### config.mk
export PLATFORM = asap7
export DESIGN_NAME = ads7830_i2c_master
export DESIGN_NICKNAME = d
export VERILOG_FILES = /design/src/rtl/ads7830_i2c_master.sv
export SDC_FILE = /design/constraint.sdc
export NUM_CORES = 1
export LEC_CHECK = 0
export BUFFER_PORTS_ARGS = -buffer_cell BUFx2_ASAP7_75t_R
export CORE_MARGIN = 1.5
export CORE_UTILIZATION = 60
export CORNER = BC
export CTS_CLUSTER_SIZE = 25
export DETAILED_ROUTE_END_ITERATION = 10
export HOLD_SLACK_MARGIN = 8.0
export PLACE_DENSITY = 0.88
export SLEW_MARGIN = 40
export SYNTH_ARGS = -nofsm -noshare
export SYNTH_HDL_FRONTEND = slang
export SYNTH_SLANG_ARGS = --single-unit
### constraint.sdc
# times in ps, capacitances in fF
create_clock -name clk_i -period 305 [get_ports clk_i]
set_input_delay 15.25 -clock clk_i [delete_from_list [all_inputs] [get_ports clk_i]]
set_output_delay 15.25 -clock clk_i [all_outputs]
set_load 3 [all_outputs]
### src/rtl/ads7830_i2c_master.sv
// rtl/ads7830_i2c_master.sv - Avalon-MM read request to ADS7830 I2C single-channel conversion bridge
module ads7830_i2c_master #(
    parameter int          SYS_CLK_FREQ_HZ = 25000000,
    parameter int          I2C_FREQ_HZ     = 100000,
    parameter logic [6:0]  DEV_ADDR        = 7'h48,
    parameter logic [1:0]  PD_MODE         = 2'b01
) (
    input  logic       clk_i,
    input  logic       arst_i,
    input  logic [2:0] address,
    input  logic       read,
    output logic [7:0] readdata,
    output logic       readdatavalid,
    output logic       scl_oe_o,
    output logic       sda_oe_o,
    input  logic       sda_i,
    output logic       err_o,
    output logic       busy_o
);
    localparam int QDIV = SYS_CLK_FREQ_HZ / (4 * I2C_FREQ_HZ);
    localparam int QW   = $clog2(QDIV);
    localparam logic [QW-1:0] QMAX = QW'(QDIV - 1);

    typedef enum logic [3:0] {
        IDLE, START, WR_ADDR, WR_CMD, RSTART, RD_ADDR, RD_DATA, STOP, DONE, BUF
    } state_t;

    state_t        state, state_nxt;
    logic [QW-1:0] qcnt;
    logic [1:0]    qtr;
    logic [3:0]    bitn;
    logic [2:0]    addr_q;
    logic [7:0]    rx_q;
    logic          nack_q;
    logic          scl_nxt, sda_nxt;
    logic [7:0]    tx_byte;
    logic          counting, tick, step_end, byte_state, wr_byte, sample;

    // DONE is a single cycle, so the quarter counter is held cleared there as in IDLE
    assign counting   = (state != IDLE) && (state != DONE);
    assign tick       = counting && (qcnt == QMAX);
    assign step_end   = tick && (qtr == 2'd3);
    assign byte_state = (state == WR_ADDR) || (state == WR_CMD) || (state == RD_ADDR) || (state == RD_DATA);
    assign wr_byte    = (state == WR_ADDR) || (state == WR_CMD) || (state == RD_ADDR);
    assign sample     = byte_state && (qtr == 2'd3) && (qcnt == '0);

    always_ff @(posedge clk_i or posedge arst_i) begin
        if (arst_i) begin
            state    <= IDLE;
            qcnt     <= '0;
            qtr      <= 2'd0;
            bitn     <= 4'd0;
            addr_q   <= 3'd0;
            rx_q     <= 8'h00;
            nack_q   <= 1'b0;
            readdata <= 8'h00;
            scl_oe_o <= 1'b0;
            sda_oe_o <= 1'b0;
        end else begin
            state    <= state_nxt;
            scl_oe_o <= scl_nxt;
            sda_oe_o <= sda_nxt;
            if (!counting) begin
                qcnt <= '0;
                qtr  <= 2'd0;
                bitn <= 4'd0;
            end else begin
                qcnt <= tick ? '0 : qcnt + 1'b1;
                if (tick)
                    qtr <= qtr + 2'd1;
                if (step_end && byte_state)
                    bitn <= (bitn == 4'd8) ? 4'd0 : bitn + 4'd1;
            end
            if (state == IDLE) begin
                nack_q <= 1'b0;
                if (read)
                    addr_q <= address;
            end
            if (sample && wr_byte && (bitn == 4'd8) && sda_i)
                nack_q <= 1'b1;
            if (sample && (state == RD_DATA) && (bitn != 4'd8))
                rx_q <= {rx_q[6:0], sda_i};
            if ((state == STOP) && step_end)
                readdata <= nack_q ? 8'h00 : rx_q;
        end
    end

    always_comb begin
        state_nxt = state;
        scl_nxt   = 1'b0;
        sda_nxt   = 1'b0;
        tx_byte   = 8'hFF;
        case (state)
            IDLE: begin
                if (read)
                    state_nxt = START;
            end
            START: begin
                sda_nxt = 1'b1;
                scl_nxt = qtr[1];
                if (step_end)
                    state_nxt = WR_ADDR;
            end
            WR_ADDR, WR_CMD, RD_ADDR, RD_DATA: begin
                case (state)
                    WR_ADDR: tx_byte = {DEV_ADDR, 1'b0};
                    WR_CMD:  tx_byte = {1'b1, addr_q, PD_MODE, 2'b00};
                    RD_ADDR: tx_byte = {DEV_ADDR, 1'b1};
                    default: tx_byte = 8'hFF;
                endcase
                scl_nxt = ~qtr[1];
                // ninth bit always released: slave ACK slot, or master NACK after the data byte
                sda_nxt = (bitn != 4'd8) && !tx_byte[~bitn[2:0]];
                if (step_end && (bitn == 4'd8)) begin
                    if (nack_q)
                        state_nxt = STOP;
                    else begin
                        case (state)
                            WR_ADDR: state_nxt = WR_CMD;
                            WR_CMD:  state_nxt = RSTART;
                            RD_ADDR: state_nxt = RD_DATA;
                            default: state_nxt = STOP;
                        endcase
                    end
                end
            end
            RSTART: begin
                scl_nxt = (qtr == 2'd0) || (qtr == 2'd3);
                sda_nxt = qtr[1];
                if (step_end)
                    state_nxt = RD_ADDR;
            end
            STOP: begin
                scl_nxt = (qtr == 2'd0);
                sda_nxt = (qtr != 2'd3);
                if (step_end)
                    state_nxt = DONE;
            end
            DONE: begin
                state_nxt = BUF;
            end
            BUF: begin
                if (step_end)
                    state_nxt = IDLE;
            end
            default: state_nxt = IDLE;
        endcase
    end

    assign readdatavalid = (state == DONE);
    assign err_o         = (state == DONE) && nack_q;
    assign busy_o        = (state != IDLE);

endmodule
==> results of run 1 <==
logic make-up after synthesis:
family | count (synthesis) | synth area share [%]
buf+inv | 41 | 7.206
compound gates | 54 | 19.45
simple gates | 86 | 25.54
flops | 38 | 45.64
other cells | 1 | 0.1386
xor+xnor | 4 | 2.032
cell usage in the layout (no fill, tap or decap), types with 11 or more instances in the layout:
cell type / instances
OA21x2: 11
INVx1: 26
NAND2x1: 13
DFFASRHQNx1: 38
BUFx2: 37
AND3x1: 13
TIEHIx1: 38
OR3x1: 16
AND2x2: 14
OAI21x1: 12
cell usage after synthesis (all sizes together):
| master | number | area share [%] |
|---|---|---|
| DFFASRHQN | 38 | 46 |
| INV | 27 | 3.7 |
| OR3 | 17 | 4.8 |
| AND2 | 14 | 3.9 |
| BUF | 14 | 3.5 |
| AND3 | 13 | 3.6 |
| NAND2 | 13 | 3.6 |
| OAI21 | 12 | 4.4 |
| OA21 | 11 | 3.6 |
| AO21 | 8 | 2.2 |
| AOI21 | 8 | 3.0 |
| AND4 | 7 | 2.3 |
| OR2 | 7 | 1.9 |
| NOR2 | 5 | 1.4 |
| AO32 | 4 | 1.5 |
| XOR2 | 4 | 2.0 |
| AOI22 | 3 | 1.4 |
| OA211 | 3 | 1.1 |
| OAI22 | 3 | 1.4 |
| OR5 | 3 | 1.1 |
| AND5 | 2 | 0.74 |
| AO221 | 2 | 0.92 |
| NOR3 | 2 | 1.0 |
| OR4 | 2 | 0.65 |
| NAND3 | 1 | 0.51 |
| TIEHI | 1 | 0.14 |
area by class of cell:
type / instances / area share (%)
clock inverter: 3 / 0.6714
tap: 52 / 4.107
timing repair buffer: 36 / 7.267
clock buffer: 5 / 0.9874
tie: 38 / 4.502
multi-input combinational: 144 / 40.21
inverter: 27 / 3.239
sequential: 38 / 39.02
flip-flops by register name (all words and copies together) (netlist names), 2 cells and up:
name / cells
addr_q: 3
bitn: 4
qcnt: 6
qtr: 2
readdata: 8
rx_q: 8
state: 4
where the power goes:
group,total [mW],switching [mW],internal (mW)
registers,0.113,0,0.113
clock network,0.0980,0.0690,0.0289
logic,0.0133,0.00970,0.00355
total,0.224,0.0787,0.146
final timing paths:
path / end / slack (ps) / cells past startpoint
hold / removal: rx_q[2] / 8 / 3
setup / recovery: readdata[3] / 54 / 5
min in group clk_i: rx_q[0] / 13 / 4
setup reg to reg: readdata[3] / 54 / 5
hold reg to reg: readdata[0] / 39 / 1
max in group asynchronous: addr_q[2] / 268 / 3
critical path, cell delays in order, from the launching register on:
cell and delay, ps:
DFFASRHQNx1 61, OR4x1 34, OR5x1 51, OR5x1 54, OR3x1 28, OAI21x1 7
metal layers:
layer,track usage [%],share of wire [%],vias up
M1,-,-,864
M6,0,0,0
M2,14.54,34,1251
M5,1.762,2.5,0
M7,0,0,-
M4,2.017,8.9,16
M3,15.24,54,125
metrics by stage:
| stage | utilization (%) | std cells |
|---|---|---|
| finish | 72.68 | 343 |
| global route | 72.68 | 343 |
| CTS | 72.68 | 343 |
| detailed placement | 69.60 | 322 |
| global placement | 69.58 | 322 |
| floorplan | - | 261 |
==> run metrics, run 1 <==
status complete, no violations; Pre-antenna DRT Iters 3; Skew-Pair Late Insertion Delay around 41 ps; minimum clock period after layout 251.2 ps; WL/cell 1.641 µm; crit path from qcnt[0]; WL final 563 µm; antenna-violating nets left 0; clock tree buffer depth 2; unrepaired setup endpoints after global routing false; CP startpoint kind flop; # IOs 20; Tcrit/Tclk final 82.34%; FF+latch count, synth 38; H-tree depth 2; sum of negative setup slack 0 ps; Least-Margin Pin Slew about 120 ps; Critical Path AT roughly 280 ps; Leak Pwr 19.46 nW; Post-Synthesis Cell Area approximately 32 µm²; # hold bufs at CTS 13; Worst Path Required approximately 330 ps; VDD IR-drop max between 2 and 2.5 mV; WL M3 303 µm; Setup Buffers After CTS 0; P&R area growth vs syn 16.95%; Mean Syn Cell Area roughly 0.14 µm²; TritonCTS buffer count 5; achievable frequency approximately 4 GHz; total gr overflow 0; Setup violations, final 0; nets slightly below 300; first-pass GRT wire length between 900 and 1000 µm; WL M4 50 µm; Rows 26; clk slew on worst S/H paths 30 ps; core area 50.80 µm²; largest net degree at the start of global routing 39; Mapped Cells roughly 220; GRT Util Overall slightly below 7%; Resized cells post-CTS 0; DR vias/cell ~6.6; CTS root buf BUFx2; fin area around 37 µm²; drc violations 0; Worst Slack Setup Final roughly 54 ps; total power between 200 and 250 µW; vias in the first global route 2,117; die width a little over 10 µm; Initial Utilization between 60% and 70%; Die ar. 105.1 µm²; Rel. slew slack between 60% and 70%; worst slack, placed approximately 62 ps; yosys warns 1; Die H 10.25 µm; fraction of layout cells with a size suffix above 1 about 29%; routability cong. roughly 0.53; Fin. Hold Viols 0; CTS sink count 38; DP Area approximately 35 µm²; Multi-input gate area 14.84 µm²; reg2reg start qcnt[0]; post-synthesis sequential area ratio 45.64%; IO Port Bufs 19; worst hold path type input pin to asynchronous set/reset pin; Fill cells 281; Crit Path Class flop to flop; pwr dens 6077 nW/µm²; worst-path maximum fanout 8; Final Max Slew Viols 0; M2 WL 193 µm; vias 2,256; antenna cells 0; FF+latch area around 14 µm²; hpwl dp roughly 420 µm; WHS around 7.6 ps; DRT iter0 DRCs 11; TritonCTS clock tree built; Max-Cap Viols 0; worst clock skew between 4 and 5 ps; Synth cell types 29; CP Capture Type flop
Note: power is estimated with default switching activity, not from simulation.
==> inputs of run 2 (changes only) <==
--- a/config.mk
+++ b/config.mk
@@ -5,14 +5,15 @@
 export SDC_FILE = /design/constraint.sdc
 export NUM_CORES = 1
 export LEC_CHECK = 0
+export ABC_AREA = 1
 export BUFFER_PORTS_ARGS = -buffer_cell BUFx2_ASAP7_75t_R
 export CORE_MARGIN = 1.5
-export CORE_UTILIZATION = 60
+export CORE_UTILIZATION = 54
 export CORNER = BC
 export CTS_CLUSTER_SIZE = 25
 export DETAILED_ROUTE_END_ITERATION = 10
 export HOLD_SLACK_MARGIN = 8.0
-export PLACE_DENSITY = 0.88
+export PLACE_DENSITY = 0.83
 export SLEW_MARGIN = 40
 export SYNTH_ARGS = -nofsm -noshare
 export SYNTH_HDL_FRONTEND = slang
==> constraint.sdc (replaced) <==
# times in ps, capacitances in fF
create_clock -name clk_i -period 200 [get_ports clk_i]
set_input_delay 10 -clock clk_i [delete_from_list [all_inputs] [get_ports clk_i]]
set_output_delay 10 -clock clk_i [all_outputs]
set_load 3 [all_outputs]
==> run metrics, run 2 <==
Worst Slack Setup Final a little under 4 ps; busiest grt layer M2; Rel. slew slack 65.79%; Initial Utilization ~55%; Skew-Pair Late Insertion Delay 39 ps; largest net degree at the start of global routing 23; WHS Path Cells 4; unrepaired setup endpoints after global routing true; TritonCTS clock tree built; CTS sink count 38; vias in the first global route roughly 2.2k; fraction of layout cells with a size suffix above 1 between 20 and 30%; Worst Path Required about 230 ps; Max-Cap Viols 0; pwr dens roughly 29,000 nW/µm²; Pre-antenna DRT Iters 3; most common cell after layout, fill and taps aside NOR2x1; Die ar. roughly 120 µm²; Critical Path AT around 220 ps; fin area roughly 43 µm²; minimum clock period after layout approximately 200 ps; antenna-violating nets left 0; routability cong. about 0.54; Mapped Cells 256; Crit Path Class flop to flop; post-synthesis sequential area ratio a little over two fifths; worst hold path type input pin to flop; area leader, netlist DFFASRHQNx1; hold path start read; worst-path maximum fanout 5; clk slew on worst S/H paths ~26 ps; DR vias/cell between 5 and 6; sum of negative setup slack 0 ps; drc violations 0; status complete, no violations; FF+latch area 14.41 µm²; Multi-input gate area ~17 µm²; Setup violations, final 0; die width roughly 11 µm; # IOs 20; Worst R2R End bitn[2]; achievable frequency approximately 5 GHz; nets ~360; Mean Syn Cell Area 0.1338 µm²; Least-Margin Pin Slew between 100 and 150 ps; Leak Pwr around 22 nW; Synth cell types 30; Post-Synthesis Cell Area roughly 34 µm²; VDD IR-drop max around 6.3 mV; CP startpoint kind flop; Fin. Hold Viols 0; CP Capture Type flop; M3 Track Usage GR 11.91%; worst slack, placed approximately 3.8 ps; FF+latch count, synth 38; GRT Util Overall around 6%; ys flop type DFFASRHQNx1; DP Area around 40 µm²; r2r setup slk roughly 4.0 ps; Final Max Slew Viols 0; M2 GRT Util 13.56%; Yosys top cell area share between 40% and 50%; top post-synthesis cells by area DFFASRHQNx1, NOR2x1, AO21x1; core area 62.15 µm²; Hold Path End addr_q[2]; antenna cells 0; total power roughly 1.2 mW; Tcrit/Tclk final a little over nine tenths; hpwl dp roughly 450 µm; CTS root buf BUFx2; vias approximately 2.4k; H-tree depth 2; asr flop ratio synth 100.0%; TritonCTS buffer count 5; WL final 597 µm; clock tree buffer depth 2; most common library cells after synthesis INVx1, NOR2x1, DFFASRHQNx1; yosys warns 1; total gr overflow 0; DRT iter0 DRCs 50; WL/cell approximately 1.4 µm; first-pass GRT wire length about 960 µm; IO Port Bufs 19; most frequent cells in the layout NOR2x1, INVx1, DFFASRHQNx1, TIEHIx1, BUFx2; reg2reg start state[2]; P&R area growth vs syn 24.04%; worst clock skew 3.548 ps; M4 Resource Use GR approximately 1.7%; Rows 29; Fill cells 323; worst r2r path cells 8; WHS 13.54 ps; Die H approximately 11 µm; Top Registers readdata (8), rx_q (8), qcnt (6)
==> run 2: how the worst max path moves through the flow <==
stage | startpoint | to | slack (ps) | cells after the start
3_3_place_gp | state[1] | bitn[2] | 6 | 7
4_1_cts | state[1] | rx_q[4] | 0.6 | 8
5_1_grt | state[1] | readdatavalid | -1 | 6
6_report | state[2] | bitn[2] | 4 | 8
2_1_floorplan | state[0] | readdata[0] | -1 | 8
3_5_place_dp | state[1] | state[0] | 4 | 8
==> run 2: what timing repair did <==
action | 4_1_cts | 5_1_grt
gates resized for setup | 0 | 1
setup buffers | 2 | 6
hold endpoints to repair | 21 | 0
cloned | 0 | 1
hold buffers | 14 | 0
endpoints found under the setup margin | 2 | 15
pin swaps | 2 | 4
==> run 2: cells by family (layout without fill, tap and decap cells) <==
group,after synthesis,after routing,share of synthesized area [%]
buffers and inverters,51,112,7.617
AOI/OAI and AO/OA,57,57,17.19
DFF,38,38,42.04
other,1,38,0.1277
xor gates and xnor gates,3,3,1.404
and+or+nand+nor,106,107,31.62
==> run 2: metrics by stage <==
stage | util [%] | instances
2_1_floorplan | - | 293
5_1_grt | 68.38 | 413
6_report | 68.38 | 413
3_3_place_gp | 64.46 | 383
3_5_place_dp | 64.46 | 383
4_1_cts | 67.37 | 406
==> run 2: layout make-up <==
type / count / share of cell area (%)
Tap cell: 58 / 3.979
Multi-Input combinational cell: 167 / 40.69
Clock buffer: 6 / 1.269
Timing Repair Buffer: 57 / 10.77
Inverter: 48 / 5.317
Clock inverter: 1 / 0.1715
Tie cell: 38 / 3.911
Sequential cell: 38 / 33.89
==> run 2: layer usage <==
metal	up-vias	wire length [µm]
M1	967	-
M2	1320	225
M3	124	300
M4	14	57
M5	0	15
M6	0	0
M7	-	0
==> run 2: critical path, stage by stage (launching register included) <==
cell         delay, ps
DFFASRHQNx1         49
BUFx3               19
NAND2x2             12
NOR2x2              12
INVx1                8
NAND2x1             17
NOR2x1              23
OR4x1               32
NAND2x1              9
==> run 2: where the power goes <==
group / internal (mW) / switching (mW) / total [mW]
clock: 0.0591 / 0.0928 / 0.152
combinational: 0.308 / 0.453 / 0.762
sequential: 0.265 / 0.0438 / 0.308
total: 0.632 / 0.590 / 1.22
==> inputs of run 3 (changes only) <==
--- a/config.mk
+++ b/config.mk
@@ -5,7 +5,6 @@
 export SDC_FILE = /design/constraint.sdc
 export NUM_CORES = 1
 export LEC_CHECK = 0
-export ABC_AREA = 1
 export BUFFER_PORTS_ARGS = -buffer_cell BUFx2_ASAP7_75t_R
 export CORE_MARGIN = 1.5
 export CORE_UTILIZATION = 54
@@ -13,7 +12,7 @@
 export CTS_CLUSTER_SIZE = 25
 export DETAILED_ROUTE_END_ITERATION = 10
 export HOLD_SLACK_MARGIN = 8.0
-export PLACE_DENSITY = 0.83
+export PLACE_DENSITY = 0.77
 export SLEW_MARGIN = 40
 export SYNTH_ARGS = -nofsm -noshare
 export SYNTH_HDL_FRONTEND = slang
==> run metrics, run 3 (same netlist as run 1, synthesis figures left out) <==
core area 55.51 µm²; H-tree depth 2; Layout Utilization a little under three quarters; drc violations 0; failing checks negative setup slack; worst clock skew ~4.6 ps; Layout Cells excl Fill 375; CTS root buf BUFx2; vias in the first global route about 2.2k; total gr overflow 0; routability cong. around 0.55; hpwl dp roughly 430 µm; Skew-Pair Late Insertion Delay a little over 40 ps; status finished, violations left; Rel. slew slack between 70 and 80%; WL final 586 µm; Tcrit/Tclk final 100.8%; Die H approximately 11 µm; # IOs 20; die width approximately 11 µm; M3 Track Usage GR between 10% and 20%; Final Max Slew Viols 0; minimum clock period after layout 201.7 ps; Multi-input gate area 14.99 µm²; pwr dens approximately 8500 nW/µm²; M2 GRT Util 15.67%; Worst Slack Setup Final -1.669 ps; Fill cells 320; most frequent cells in the layout DFFASRHQNx1, TIEHIx1, BUFx2; first-pass GRT wire length roughly 1000 µm; Leak Pwr ~24 nW; worst-path maximum fanout 7; TritonCTS clock tree built; Die ar. about 110 µm²; Worst Path Required roughly 230 ps; nets 327; DR vias/cell 6.373; Setup violations, final 5; fin area approximately 40 µm²; M4 Resource Use GR 1.900%; WL/cell approximately 1.6 µm; DP Area about 37 µm²; VDD IR-drop max 3.357 mV; unrepaired setup endpoints after global routing true; vias around 2.4k; Pre-antenna DRT Iters 4; Fin. Hold Viols 0; Crit Path Class flop to flop; placed cells between 300 and 400; Top Registers readdata (8), rx_q (8), qcnt (6); largest net degree at the start of global routing 39; Initial Utilization between 50% and 60%; Least-Margin Pin Slew 91.23 ps; P&R area growth vs syn 26.56%; IO Port Bufs 19; antenna-violating nets left 0; FF+latch area 14.41 µm²; antenna cells 0; Rows 27; WHS 14.44 ps; CTS sink count 38; CP Capture Type flop; clk slew on worst S/H paths approximately 30 ps; clock tree buffer depth 2; Critical Path AT between 200 and 250 ps; busiest grt layer M2; CP startpoint kind flop; fraction of layout cells with a size suffix above 1 between 30% and 40%; Max-Cap Viols 0; achievable frequency between 4 and 5 GHz; DRT iter0 DRCs 41; GRT Util Overall under 10%; TritonCTS buffer count 5; worst hold path type input pin to flop
[run 3: cell count changes in the layout (fill, tap and decap cells not counted), moves of 5 or more]
cell	change
NOR2x2	-6
OR2x2	+7
BUFx3	+5
OR3x1	+16
NAND2x2	-8
AO21x1	-20
OA21x2	+9
INVx1	-14
OAI21x1	-5
AND4x1	+5
AND2x2	+5
NOR2x1	-38
[run 3: repair_timing]
action	in CTS	in global routing
hold buffers	15	0
setup buffers	2	5
resized for setup	4	1
endpoints found under the setup margin	13	13
hold endpoints to repair	47	0
pin swaps	6	1
[run 3: where the power goes]
group	total, mW	switching (mW)	internal [mW]
clock network	0.148	0.104	0.0441
logic	0.0211	0.0149	0.00622
registers	0.172	0	0.172
[run 3: metrics by stage]
| stage | setup WS (ps) | TNS [ps] | total power, mW |
|---|---|---|---|
| final | -1.669 | -2.600 | 0.3415 |
| after global routing | -6.547 | -51.06 | 0.3525 |
| after CTS | -1.618 | -3.018 | 0.3427 |
| after detailed placement | -2.284 | -9.806 | 0.1945 |
| after global placement | -0.0007078 | 0 | 0.1944 |
| after floorplan | -17.79 | -157.3 | 0.1900 |
[run 3: path summary, 6_finish.rpt]
path | endpoint | slack [ps] | from | cells after the start
max in group asynchronous | addr_q[2] | 158 | arst_i | 5
worst max-delay path | bitn[2] | -2 | qcnt[0] | 6
worst min register to register | readdata[0] | 38 | readdata[0] | 1
worst min-delay path | nack_q | 14 | sda_i | 4
min in group asynchronous | qcnt[1] | 15 | arst_i | 5
worst max register to register | bitn[2] | -2 | qcnt[0] | 6
[run 3: layer usage]
layer	up-vias	wire [µm]	share of wire, %
M4	15	58	9.9
M1	924	-	-
M7	-	0	0
M6	0	0	0
M3	142	288	49
M5	0	15	2.6
M2	1309	223	38
[run 3: final cells by class]
cell class | count | area share [%]
inverter | 27 | 2.956
tap | 54 | 3.942
tie | 38 | 4.161
clock inverter | 3 | 0.6204
sequential | 38 | 36.06
clock buffer | 5 | 0.9124
multi-input combinational | 144 | 37.52
timing repair buffer | 66 | 13.83
[run 3: worst max-delay path, cell delays in order (launching register included)]
cell,delay [ps]
DFFASRHQNx1,47
OR4x1,30
OR5x1,32
BUFx6f,18
OR4x1,25
XOR2x2,24
AND2x2,14
